--- config.mk ---
export PLATFORM = ihp-sg13g2
export DESIGN_NAME = gpio_slave
export DESIGN_NICKNAME = d
export VERILOG_FILES = /design/src/rtl/gpio_slave.sv
export SDC_FILE = /design/constraint.sdc
export NUM_CORES = 1
export LEC_CHECK = 0
export BUFFER_PORTS_ARGS = -buffer_cell sg13g2_buf_2
export CAP_MARGIN = 20
export CELL_PAD_IN_SITES_DETAIL_PLACEMENT = 1
export CELL_PAD_IN_SITES_GLOBAL_PLACEMENT = 2
export CORE_AREA = 20 20 252 255
export CTS_BUF_LIST = sg13g2_buf_4 sg13g2_buf_8 sg13g2_buf_16
export CTS_CLUSTER_DIAMETER = 80
export DETAILED_ROUTE_END_ITERATION = 7
export DIE_AREA = 0 0 272 275
export GPL_TIMING_DRIVEN = 0
export PLACE_DENSITY_LB_ADDON = 0.1
export SETUP_SLACK_MARGIN = 0.2
export SLEW_MARGIN = 10
export SYNTH_ARGS = -nofsm -noshare
export SYNTH_HDL_FRONTEND = slang
export SYNTH_SLANG_ARGS = --single-unit
--- constraint.sdc ---
create_clock -name clk -period 1.6 [get_ports clk]
set_clock_uncertainty 0.2 [all_clocks]
set_input_delay 0.08 -clock clk [delete_from_list [all_inputs] [get_ports clk]]
set_output_delay 0.08 -clock clk [all_outputs]
set_load 0.03 [all_outputs]
--- src/rtl/gpio_slave.sv ---
// Memory-mapped GPIO responder: OUT/DIR/IEN registers, synchronised inputs,
// rising-edge interrupt status (W1C) and a registered level interrupt.
module gpio_slave #(
    parameter int GPIO_W = 32
) (
    input  logic              clk,
    input  logic              reset_n,
    input  logic              cs,
    input  logic              we,
    input  logic [3:0]        be,
    input  logic [11:0]       addr,
    input  logic [31:0]       wdata,
    output logic [31:0]       rdata,
    output logic              rvalid,
    input  logic [GPIO_W-1:0] gpio_in,
    output logic [GPIO_W-1:0] gpio_out,
    output logic [GPIO_W-1:0] gpio_oe,
    output logic              irq
);

    localparam logic [9:0] A_OUT  = 10'd0;
    localparam logic [9:0] A_DIR  = 10'd1;
    localparam logic [9:0] A_IN   = 10'd2;
    localparam logic [9:0] A_IEN  = 10'd3;
    localparam logic [9:0] A_STAT = 10'd4;

    logic [GPIO_W-1:0] out_r;
    logic [GPIO_W-1:0] dir_r;
    logic [GPIO_W-1:0] ien_r;
    logic [GPIO_W-1:0] stat_r;
    logic [GPIO_W-1:0] s1;
    logic [GPIO_W-1:0] s2;
    logic [GPIO_W-1:0] s3;

    logic [9:0]        word;
    logic              wr;
    logic              rd;
    logic [31:0]       bmask;
    logic [GPIO_W-1:0] wmask;
    logic [GPIO_W-1:0] wbits;
    logic [GPIO_W-1:0] rise;
    logic [GPIO_W-1:0] clr;
    logic [31:0]       rmux;
    logic              unused;

    assign word  = addr[11:2];
    assign wr    = cs & we;
    assign rd    = cs & ~we;
    assign bmask = {{8{be[3]}}, {8{be[2]}}, {8{be[1]}}, {8{be[0]}}};
    assign wmask = bmask[GPIO_W-1:0];
    assign wbits = wdata[GPIO_W-1:0];
    assign rise  = s2 & ~s3;
    assign clr   = (wr && word == A_STAT) ? (wbits & wmask) : '0;

    assign unused = ^{addr[1:0], wdata};

    function automatic logic [GPIO_W-1:0] merge(
        input logic [GPIO_W-1:0] old
    );
        merge = (old & ~wmask) | (wbits & wmask);
    endfunction

    function automatic logic [31:0] zx(input logic [GPIO_W-1:0] v);
        zx = '0;
        zx[GPIO_W-1:0] = v;
    endfunction

    // Read mux sees the pre-write register values of the same cycle.
    always_comb begin
        rmux = '0;
        case (word)
            A_OUT:   rmux = zx(out_r);
            A_DIR:   rmux = zx(dir_r);
            A_IN:    rmux = zx(s2);
            A_IEN:   rmux = zx(ien_r);
            A_STAT:  rmux = zx(stat_r);
            default: rmux = '0;
        endcase
    end

    always_ff @(posedge clk) begin
        if (!reset_n) begin
            out_r <= '0;
            dir_r <= '0;
            ien_r <= '0;
        end else if (wr) begin
            if (word == A_OUT) out_r <= merge(out_r);
            if (word == A_DIR) dir_r <= merge(dir_r);
            if (word == A_IEN) ien_r <= merge(ien_r);
        end
    end

    always_ff @(posedge clk) begin
        if (!reset_n) begin
            s1 <= '0;
            s2 <= '0;
            s3 <= '0;
        end else begin
            s1 <= gpio_in;
            s2 <= s1;
            s3 <= s2;
        end
    end

    // A new edge overrides a clear of the same bit so no event is lost.
    always_ff @(posedge clk) begin
        if (!reset_n) begin
            stat_r <= '0;
        end else begin
            stat_r <= (stat_r & ~clr) | rise;
        end
    end

    always_ff @(posedge clk) begin
        if (!reset_n) begin
            rdata  <= '0;
            rvalid <= 1'b0;
        end else begin
            rvalid <= rd;
            if (rd) rdata <= rmux;
        end
    end

    always_ff @(posedge clk) begin
        if (!reset_n) begin
            irq <= 1'b0;
        end else begin
            irq <= |(stat_r & ien_r);
        end
    end

    assign gpio_out = out_r;
    assign gpio_oe  = dir_r;

endmodule

==> summary.txt, run 1 <==
DR WL/cell - 37.68 um
main combinational cell family by area after synthesis - simple AND/OR/NAND/NOR gates
floorplan row count - 61
Fin Setup TNS - 0 ns
number of max-cap violations - 0
Final min period - 1.391 ns
Worst EP required - 1.58 ns
max-fanout violation count - 0
DP Area - 24750 um2
Clock Tree Buf Depth - 3
TAP cells - 0
Clock Tree Root - buf_8
Global Route Usage Sum - 11.07%
Worst Max-Slew Pin Slew - 0.3579 ns
core area - 53460 um2
Metal4 WL - 2.590 mm
Core Util, Final - 53.15%
# H-tree levels - 3
dominant cell type by area after synthesis - dfrbpq_1
IO Pins - 182
die area - 74800 um2
Clock Latency Late Sink - 0.30 ns
combinational share of power - 5.1%
Post-synth top cells - 258 x dfrbpq_1, 137 x o21ai_1, 133 x and2_1
relative slew slack - 85.73%
total power - 16190 uW
CTS Hold Bufs - 77
CP Class - in2reg
Worst VDD drop - 5.609 mV
Simple-Gate Fraction of Synth Area - 13.95%
XOR/XNOR Fraction of Synth Area - 0%
fin. max-slew vios - 0
via-per-instance ratio - 5.601
final hold vios - 0
final-stage net count - 1785
multiplexer share of the synthesized area - 7.586%
Mapped Area - 20810 um2
Most used DFF post-synth - dfrbpq_1
RSZ-0062 raised after global routing - true
DRT Pass-1 Iters - 4
switching share of power - 16.42%
Worst setup SP type - primary input
flops & latches, synth - 258
antenna-violating nets left - 0
Synth area leaders - dfrbpq_1 61%, mux2_1 7.6%, o21ai_1 6.0%, and2_1 5.8%, a21oi_1 4.1%
final worst-path cycle share - 86.92%
cell count after synthesis - 1073
crit path max fanout - 8
final instance area - 28410 um2
Compound-Gate Fraction of Synth Area - 12.63%
CTS buffer count - 43
Fillers - 3445
Critical Path AT - 1.37 ns
pwr dens - 569.8 nW/um2
cell leakage power - 1.614 uW
switching power - 2657 uW
Iter 0 DRT Violations - 501
Avg Inst Size Synth - 19.40 um2
Total Wirelength - 64.35 mm
DR vias - 9566
wire length of the first global-routing pass - 89.36 mm
grt total ovfl - 0
Die Ht - 275 um
Port Buffer Count - 176
RD Place Congestion - 0.5027
DRC - 0
Cell variety after synth - 26
# setup viols final - 0
Flop pwr share - 55.7%
WL Metal2 - 33.14 mm
DPL Wire Length - 50.59 mm
status - finished, final reports clean
Starting Density - 38.93%
antenna violations before repair - 0
clk slew on worst S/H paths - 0.03 ns
ANT cells - 0
Die Span X - 272 um
clock network power share - 39.2%
internal power - 13530 uW
largest net degree at the start of global routing - 9
CP endpoint kind - register
top cell type's share of synthesized area - 60.74%
Hold/Removal Path Class - in2reg
WHS - 0.01793 ns
top-count cell post-synth - dfrbpq_1
WL Metal3 - 28.54 mm
Layout area overhead - 36.52%
vias in the first global route - 10280
Synth Warn # - 1
CTS tree - done
fraction of layout cells with a size suffix above 1 - 17.97%
clock sink count - 258
sequential area share after synthesis - 60.74%
Fmax - 719.1 MHz
-- per-stage QoR --
step / std cells / setup WS [ns]
6_report: 1708 / 0.2094
5_1_grt: 1708 / 0.1735
4_1_cts: 1705 / 0.2005
3_5_place_dp: 1572 / -0.7354
3_3_place_gp: 1506 / -0.1881
2_1_floorplan: 1330 / 0.2451
-- cell families after synthesis --
kind of cell / count (synthesis)
muxes: 87
buffers and inverters: 124
DFF: 258
other: 1
and+or+nand+nor: 323
AOI/OAI and AO/OA: 280
-- layer usage --
layer | global-route usage (%) | part of all wire (%)
Metal2 | 26.37 | 52
Metal4 | 0.8347 | 4.0
Metal5 | 0 | 0.11
Metal3 | 17.91 | 44
-- path summary, 6_finish.rpt --
kind	depth (start not counted)	start	to	slack [ns]
max	11	addr[8]	gpio_out[30]	0.21
min	5	addr[4]	rdata[7]	0.02
max reg2reg	4	stat_r[0]	irq	0.38
min reg2reg	1	s1[17]	s2[17]	0.06
-- cell usage in the layout (no fill, tap or decap), types with 2 or more instances in the layout --
master / n
dfrbpq_1: 258
tiehi: 258
buf_2: 211
o21ai_1: 137
and2_1: 132
a21oi_1: 94
buf_1: 89
mux2_1: 87
nand3_1: 78
dlygate4sd3_1: 77
a22oi_1: 48
buf_16: 42
inv_1: 35
nand2b_1: 34
nand2_1: 33
buf_4: 31
buf_8: 17
nor2_1: 14
nor2b_1: 11
nand4_1: 8
nor4_2: 3
or2_1: 2
nor4_1: 2
-- power by group through the flow --
stage               registers, uW  clock network, uW  logic [uW]
finish                       9020               6350         824
global route                 9030               6610         901
floorplan                    9080                  0         334
global placement             9080                  0         633
detailed placement           9090                  0         688
CTS                          9020               6380         809
-- flip-flops by register name, summed over array words and instances (netlist names), 32 cells and up --
name	cells
gpio_oe	32
stat_r	32
gpio_out	32
ien_r	32
s2	32
s3	32
rdata	32
s1	32
-- critical path, stage by stage --
cell and delay, ns:
buf_2 0.06, or4_1 0.20, buf_4 0.10, nor4_2 0.22
buf_2 0.14, nand3_1 0.09, buf_4 0.13, buf_2 0.12
buf_4 0.12, nand3_1 0.06, o21ai_1 0.05
-- what timing repair did --
action,4_1_cts,5_1_grt
endpoints found under the hold margin,163,1
pin swaps,4,2
setup endpoints to repair,127,89
setup buffers,4,3
resized for setup,33,25
-- area by class of cell --
type	count	area, um2	area share (%)
plain buffers	89	885.4	3.116
clock buffers	52	2141	7.536
inverters	35	190.5	0.6705
multi-input cells	690	7136	25.12
flip-flops and latches	258	12640	44.49
tie cells	258	1872	6.590
repair buffers	326	3547	12.48
No activity file was read; power rests on OpenSTA's default activity.
==> inputs of run 2 (changes only) <==
--- a/config.mk
+++ b/config.mk
@@ -16,6 +16,7 @@
 export DIE_AREA = 0 0 272 275
 export GPL_TIMING_DRIVEN = 0
 export PLACE_DENSITY_LB_ADDON = 0.1
+export REMOVE_ABC_BUFFERS = 1
 export SETUP_SLACK_MARGIN = 0.2
 export SLEW_MARGIN = 10
 export SYNTH_ARGS = -nofsm -noshare
==> summary.txt, run 2 (synthesis results as in run 1) <==
status - finished, final reports clean
die area - 74800 um2 (unchanged)
final instance area - 28520 um2 (+0.37%)
worst reg2reg path depth - 4 (unchanged)
ANT cells - 0 (unchanged)
final worst-path cycle share - 93.68% (+6.8 points)
Starting Density - 38.93% (unchanged)
Global Route Usage Sum - 9.830% (-1.2 points)
DP Area - 24190 um2 (-2.3%)
fin. max-slew vios - 0 (unchanged)
RD Place Congestion - 0.5104 (+1.5%)
DR WL/cell - 33.79 um (-10%)
antenna-violating nets left - 0 (unchanged)
Metal4 WL - 1.120 mm (-57%)
Die Ht - 275 um (unchanged)
largest net degree at the start of global routing - 9 (unchanged)
via-per-instance ratio - 5.445 (-2.8%)
final-stage net count - 1771 (-0.78%)
origin of the critical flop-to-flop path - ien_r[26]
Worst VDD drop - 16.41 mV (+190%)
DRC - 0 (unchanged)
TAP cells - 0 (unchanged)
vias in the first global route - 9925 (-3.4%)
Port Buffer Count - 179 (+1.7%)
Critical Path AT - 1.48 ns (+0.11 ns)
# H-tree levels - 3 (unchanged)
Final WS setup - 0.1011 ns (-0.1083 ns)
register-to-register setup slack - 0.36 ns (-0.02 ns)
cell leakage power - 1.617 uW (+0.21%)
Worst Max-Slew Pin Slew - 0.3470 ns (-0.01083 ns)
dpl cells - 1524 (-3.1%)
Iter 0 DRT Violations - 371 (-26%)
Levels on crit path - 15 (+4)
RSZ-0062 raised after global routing - true
Cell Chain, Critical Path - buf_8 -> or4_1 -> buf_2 -> nor4_2 -> buf_2 -> buf_8 -> nand3_1 -> buf_4 -> buf_8 -> buf_1 -> buf_1 -> buf_1 -> buf_2 -> nand3_1 -> o21ai_1
CP max stage delay - 0.26 ns (+0.04 ns)
max-fanout violation count - 0 (unchanged)
Worst Path Buf+Inv - 10 (+4)
clock sink count - 258 (unchanged)
DR vias - 9230 (-3.5%)
IO Pins - 182 (unchanged)
non-filler instance count after layout - 1695 (-0.76%)
# setup viols final - 0 (unchanged)
CTS buffer count - 42 (-2.3%)
fraction of layout cells with a size suffix above 1 - 18.58% (+0.61 points)
pre-CTS WS - -1.585 ns (-0.8495 ns)
number of max-cap violations - 0 (unchanged)
Hold Crit Start - addr[2]
antenna violations before repair - 0 (unchanged)
DPL Wire Length - 42.83 mm (-15%)
most frequent cells in the layout - 258 x tiehi, 255 x dfrbpq_1, 204 x buf_2
Core Util, Final - 53.34% (+0.20 points)
grt total ovfl - 0 (unchanged)
pwr dens - 557.3 nW/um2 (-2.2%)
CTS tree - done
Die Span X - 272 um (unchanged)
CP Class - in2reg
Hold/Removal Path Class - in2reg
Fmax - 667.1 MHz (-7.2%)
relative slew slack - 86.16% (+0.43 points)
core area - 53460 um2 (unchanged)
WL Metal3 - 25.83 mm (-9.5%)
Clock Latency Late Sink - 0.31 ns (about the same)
Largest delay share family, worst path - buffers and inverters
Final min period - 1.499 ns (+0.1083 ns)
Worst setup SP type - primary input
final hold vios - 0 (unchanged)
Worst EP required - 1.59 ns (about the same)
Total Wirelength - 57.28 mm (-11%)
DRT Pass-1 Iters - 5 (+1)
CP max stage cell - or4_1
DR top layer - Metal5
Clock Tree Buf Depth - 3 (unchanged)
clk slew on worst S/H paths - 0.03 ns (about the same)
WL Metal2 - 30.31 mm (-8.6%)
crit path max fanout - 3 (-5)
Hold Path Cell Cnt - 4 (-1)
hold endpoint - rdata[30]
wire length of the first global-routing pass - 81.81 mm (-8.5%)
commonest non-fill, non-tap cell in the layout - tiehi
reg2reg end - irq
floorplan row count - 61 (unchanged)
Clock Tree Root - buf_8
Layout area overhead - 37.03%
CP endpoint kind - register
-- run 2: cell count changes in the layout (fill, tap and decap cells not counted), moves of 3 or more --
cell           before  now
dlygate4sd3_1      77   73
dfrbpq_1          258  255
buf_4              31   23
buf_1              89   80
buf_2             211  204
buf_8              17   26
dfrbpq_2            0    3
buf_16             42   45
-- run 2: final cells by class --
cell class / count / area, um2
fill: 3402 / 24940
sequential: 258 / 12640
timing repair buffer: 402 / 4585
clock inverter: 3 / 21.77
clock buffer: 49 / 2027
inverter: 35 / 190.5
tie: 258 / 1872
multi-input combinational: 690 / 7176
-- run 2: worst max-delay path by stage --
stage                        from           end  slack [ns]
after floorplan           addr[8]  gpio_out[31]       -0.47
after detailed placement  addr[2]    stat_r[29]       -1.58
after global routing      addr[8]   gpio_out[8]        0.07
final                     addr[8]  gpio_out[22]        0.10
after global placement    reset_n    stat_r[12]       -2.89
after CTS                 addr[7]  gpio_out[15]        0.14
-- run 2: what timing repair did --
action | CTS | global route
gates resized for setup | 80 | 42
setup buffers | 29 | 18
pin swaps | 17 | 19
endpoints found under the hold margin | 170 | 0
endpoints found under the setup margin | 163 | 131
hold buffers | 73 | 0
-- run 2: worst reg2reg max path, stage delays in order (launching register included) --
cell	delay (ns)
dfrbpq_2	0.19
a22oi_1	0.24
nand4_1	0.29
nor4_2	0.15
nor2_1	0.05
-- run 2: per-stage QoR --
stage | total power (uW) | hold slack (ns) | TNS (ns)
after floorplan | 9344 | -0.03346 | -29.97
after global placement | 9683 | 0.03528 | -401.52
after detailed placement | 9713 | 0.03666 | -159.32
after CTS | 15940 | -0.01716 | 0
after global routing | 16260 | 0.01518 | 0
final | 15890 | 0.01313 | 0
-- run 2: metal layers --
metal,vias to the layer above,track usage (%)
Metal5,-,0
Metal2,4193,23.62
Metal1,4909,-
Metal3,124,16.08
Metal4,4,0.3293
-- run 2: power breakdown --
group,switching (uW),internal (uW)
Clock,2070,4040
Sequential,67.9,8940
Combinational,442,340
==> inputs of run 3 (changes only) <==
--- a/config.mk
+++ b/config.mk
@@ -9,11 +9,11 @@
 export CAP_MARGIN = 20
 export CELL_PAD_IN_SITES_DETAIL_PLACEMENT = 1
 export CELL_PAD_IN_SITES_GLOBAL_PLACEMENT = 2
-export CORE_AREA = 20 20 252 255
+export CORE_AREA = 20 20 232 278
 export CTS_BUF_LIST = sg13g2_buf_4 sg13g2_buf_8 sg13g2_buf_16
 export CTS_CLUSTER_DIAMETER = 80
 export DETAILED_ROUTE_END_ITERATION = 7
-export DIE_AREA = 0 0 272 275
+export DIE_AREA = 0 0 252 298
 export GPL_TIMING_DRIVEN = 0
 export PLACE_DENSITY_LB_ADDON = 0.1
 export REMOVE_ABC_BUFFERS = 1
==> summary.txt, run 3 (synthesis results as in run 1) <==
Cell Chain, Critical Path - buf_16 -> or4_1 -> buf_8 -> nor4_2 -> buf_2 -> buf_8 -> buf_16 -> nand4_1 -> buf_4 -> o21ai_1 -> a21oi_1
total power - 15970 uW (+0.49%)
IO Pins - 182 (unchanged)
Clock Tree Buf Depth - 3 (unchanged)
clk slew on worst S/H paths - 0.03 ns (about the same)
clock sink count - 258 (unchanged)
most frequent cells in the layout - 258 x dfrbpq_1, 258 x tiehi, 206 x buf_2
Clock Tree Root - buf_8
via-per-instance ratio - 5.469 (+0.44%)
crit path max fanout - 6 (+3)
CP Class - in2reg
final worst-path cycle share - 87.10% (-6.6 points)
Worst EP required - 1.58 ns (about the same)
origin of the critical flop-to-flop path - stat_r[10]
CTS buffer count - 42 (unchanged)
largest net degree at the start of global routing - 9 (unchanged)
reg2reg end - irq
Die Span X - 252 um (-7.4%)
status - finished, final reports clean
Critical Path AT - 1.38 ns (-0.10 ns)
antenna violations before repair - 0 (unchanged)
core area - 53610 um2 (+0.29%)
DR vias - 9227 (-0.033%)
Fmax - 717.6 MHz (+7.6%)
Fin Setup TNS - 0 ns (unchanged)
Clock Latency Late Sink - 0.31 ns (about the same)
DPL Wire Length - 42.52 mm (-0.72%)
pwr dens - 565.5 nW/um2 (+1.5%)
# H-tree levels - 3 (unchanged)
register-to-register setup slack - 0.48 ns (+0.12 ns)
CTS tree - done
# setup viols final - 0 (unchanged)
WL Metal2 - 30.95 mm (+2.1%)
Worst setup SP type - primary input
die area - 75100 um2 (+0.40%)
Die Ht - 298 um (+8.4%)
Starting Density - 38.82% (-0.11 points)
DR top layer - Metal4
CP max stage cell - or4_1
DRT Pass-1 Iters - 4 (-1)
Final min period - 1.394 ns (-0.1053 ns)
Metal4 WL - 682 um (-39%)
Hold/Removal Path Class - in2reg
final hold vios - 0 (unchanged)
Total Wirelength - 57.15 mm (-0.22%)
Global Route Usage Sum - 9.961% (+0.13 points)
CP endpoint kind - register
fin. max-slew vios - 0 (unchanged)
Layout area overhead - 35.71%
grt total ovfl - 0 (unchanged)
vias in the first global route - 10020 (+0.93%)
RD Place Congestion - 0.5324 (+4.3%)
relative slew slack - 84.03% (-2.1 points)
Iter 0 DRT Violations - 369 (-0.54%)
fraction of layout cells with a size suffix above 1 - 17.90% (-0.68 points)
cell leakage power - 1.644 uW (+1.7%)
Worst setup startpoint - addr[8]
TAP cells - 0 (unchanged)
worst reg2reg path depth - 4 (unchanged)
DP Area - 24200 um2 (about the same)
final instance area - 28240 um2 (-0.96%)
floorplan row count - 67 (+9.8%)
RSZ-0062 raised after global routing - true
DRC - 0 (unchanged)
Setup crit end - stat_r[9]
antenna-violating nets left - 0 (unchanged)
final-stage net count - 1765 (-0.34%)
wire length of the first global-routing pass - 82.71 mm (+1.1%)
ANT cells - 0 (unchanged)
max-fanout violation count - 0 (unchanged)
number of max-cap violations - 0 (unchanged)
DR WL/cell - 33.88 um (+0.25%)
Worst Max-Slew Pin Slew - 0.4003 ns (+0.05329 ns)
Port Buffer Count - 179 (unchanged)
WL Metal3 - 25.52 mm (-1.2%)
CP max stage delay - 0.22 ns (-0.04 ns)
Worst VDD drop - 9.348 mV (-43%)
==> run 3: cell count changes in the layout (fill, tap and decap cells not counted), moves of 2 or more <==
cell,change
nor4_2,-2
buf_8,-9
buf_1,+2
nor2_1,+2
buf_2,+2
dfrbpq_1,+3
nor2_2,-2
buf_4,+4
dlygate4sd3_1,-3
inv_1,-3
nor4_1,+2
dfrbpq_2,-3
==> run 3: area by class of cell <==
| cell class | instances | area (um2) |
|---|---|---|
| Multi-Input combinational cell | 690 | 7143 |
| Timing Repair Buffer | 396 | 4324 |
| Clock buffer | 50 | 2072 |
| Sequential cell | 258 | 12640 |
| Inverter | 35 | 192.3 |
| Tie cell | 258 | 1872 |
| Fill cell | 3424 | 25370 |
==> run 3: worst min-delay path by stage <==
stage,from,end,slack [ns],cells after the start
floorplan,reset_n,gpio_oe[0],-0.03,1
detailed placement,gpio_in[5],s1[5],0.04,2
global placement,gpio_in[1],s1[1],0.04,2
CTS,addr[5],rdata[29],-0.18,4
finish,cs,rdata[13],0.02,5
global route,cs,rdata[13],0.02,5
==> run 3: power breakdown <==
group / total [uW] / switching (uW) / internal (uW)
combinational: 784 / 443 / 341
sequential: 9000 / 67.5 / 8940
clock: 6180 / 2060 / 4120
==> run 3: worst max-delay path, delay by kind of cell <==
kind,cells,cell delay (ns)
AND/OR/NAND/NOR,3,0.46
buffers and inverters,6,0.60
AO/OA/AOI/OAI,2,0.22
==> run 3: metal layers <==
layer / global-route usage, % / up-vias
Metal3: 15.88 / 91
Metal5: 0 / -
Metal2: 24.92 / 4237
Metal1: - / 4899
Metal4: 0.03479 / 0
==> run 3: what timing repair did <==
| item | CTS | global route |
|---|---|---|
| hold buffers | 69 | 1 |
| endpoints found under the hold margin | 162 | 1 |
| setup endpoints to repair | 162 | 104 |
| setup buffers | 33 | 9 |
| resized for setup | 69 | 25 |
| pin swaps | 18 | 9 |
==> run 3: stage by stage <==
| stage | setup WS, ns | hold slack, ns | std cells | util [%] |
|---|---|---|---|---|
| after global routing | 0.1388 | 0.02160 | 1687 | 52.68 |
| after floorplan | -0.4729 | -0.03346 | 1241 | - |
| after global placement | -2.787 | 0.03518 | 1420 | 43.72 |
| final | 0.2064 | 0.01657 | 1687 | 52.68 |
| after detailed placement | -1.522 | 0.03672 | 1525 | 45.14 |
| after CTS | 0.1849 | -0.1845 | 1677 | 52.21 |
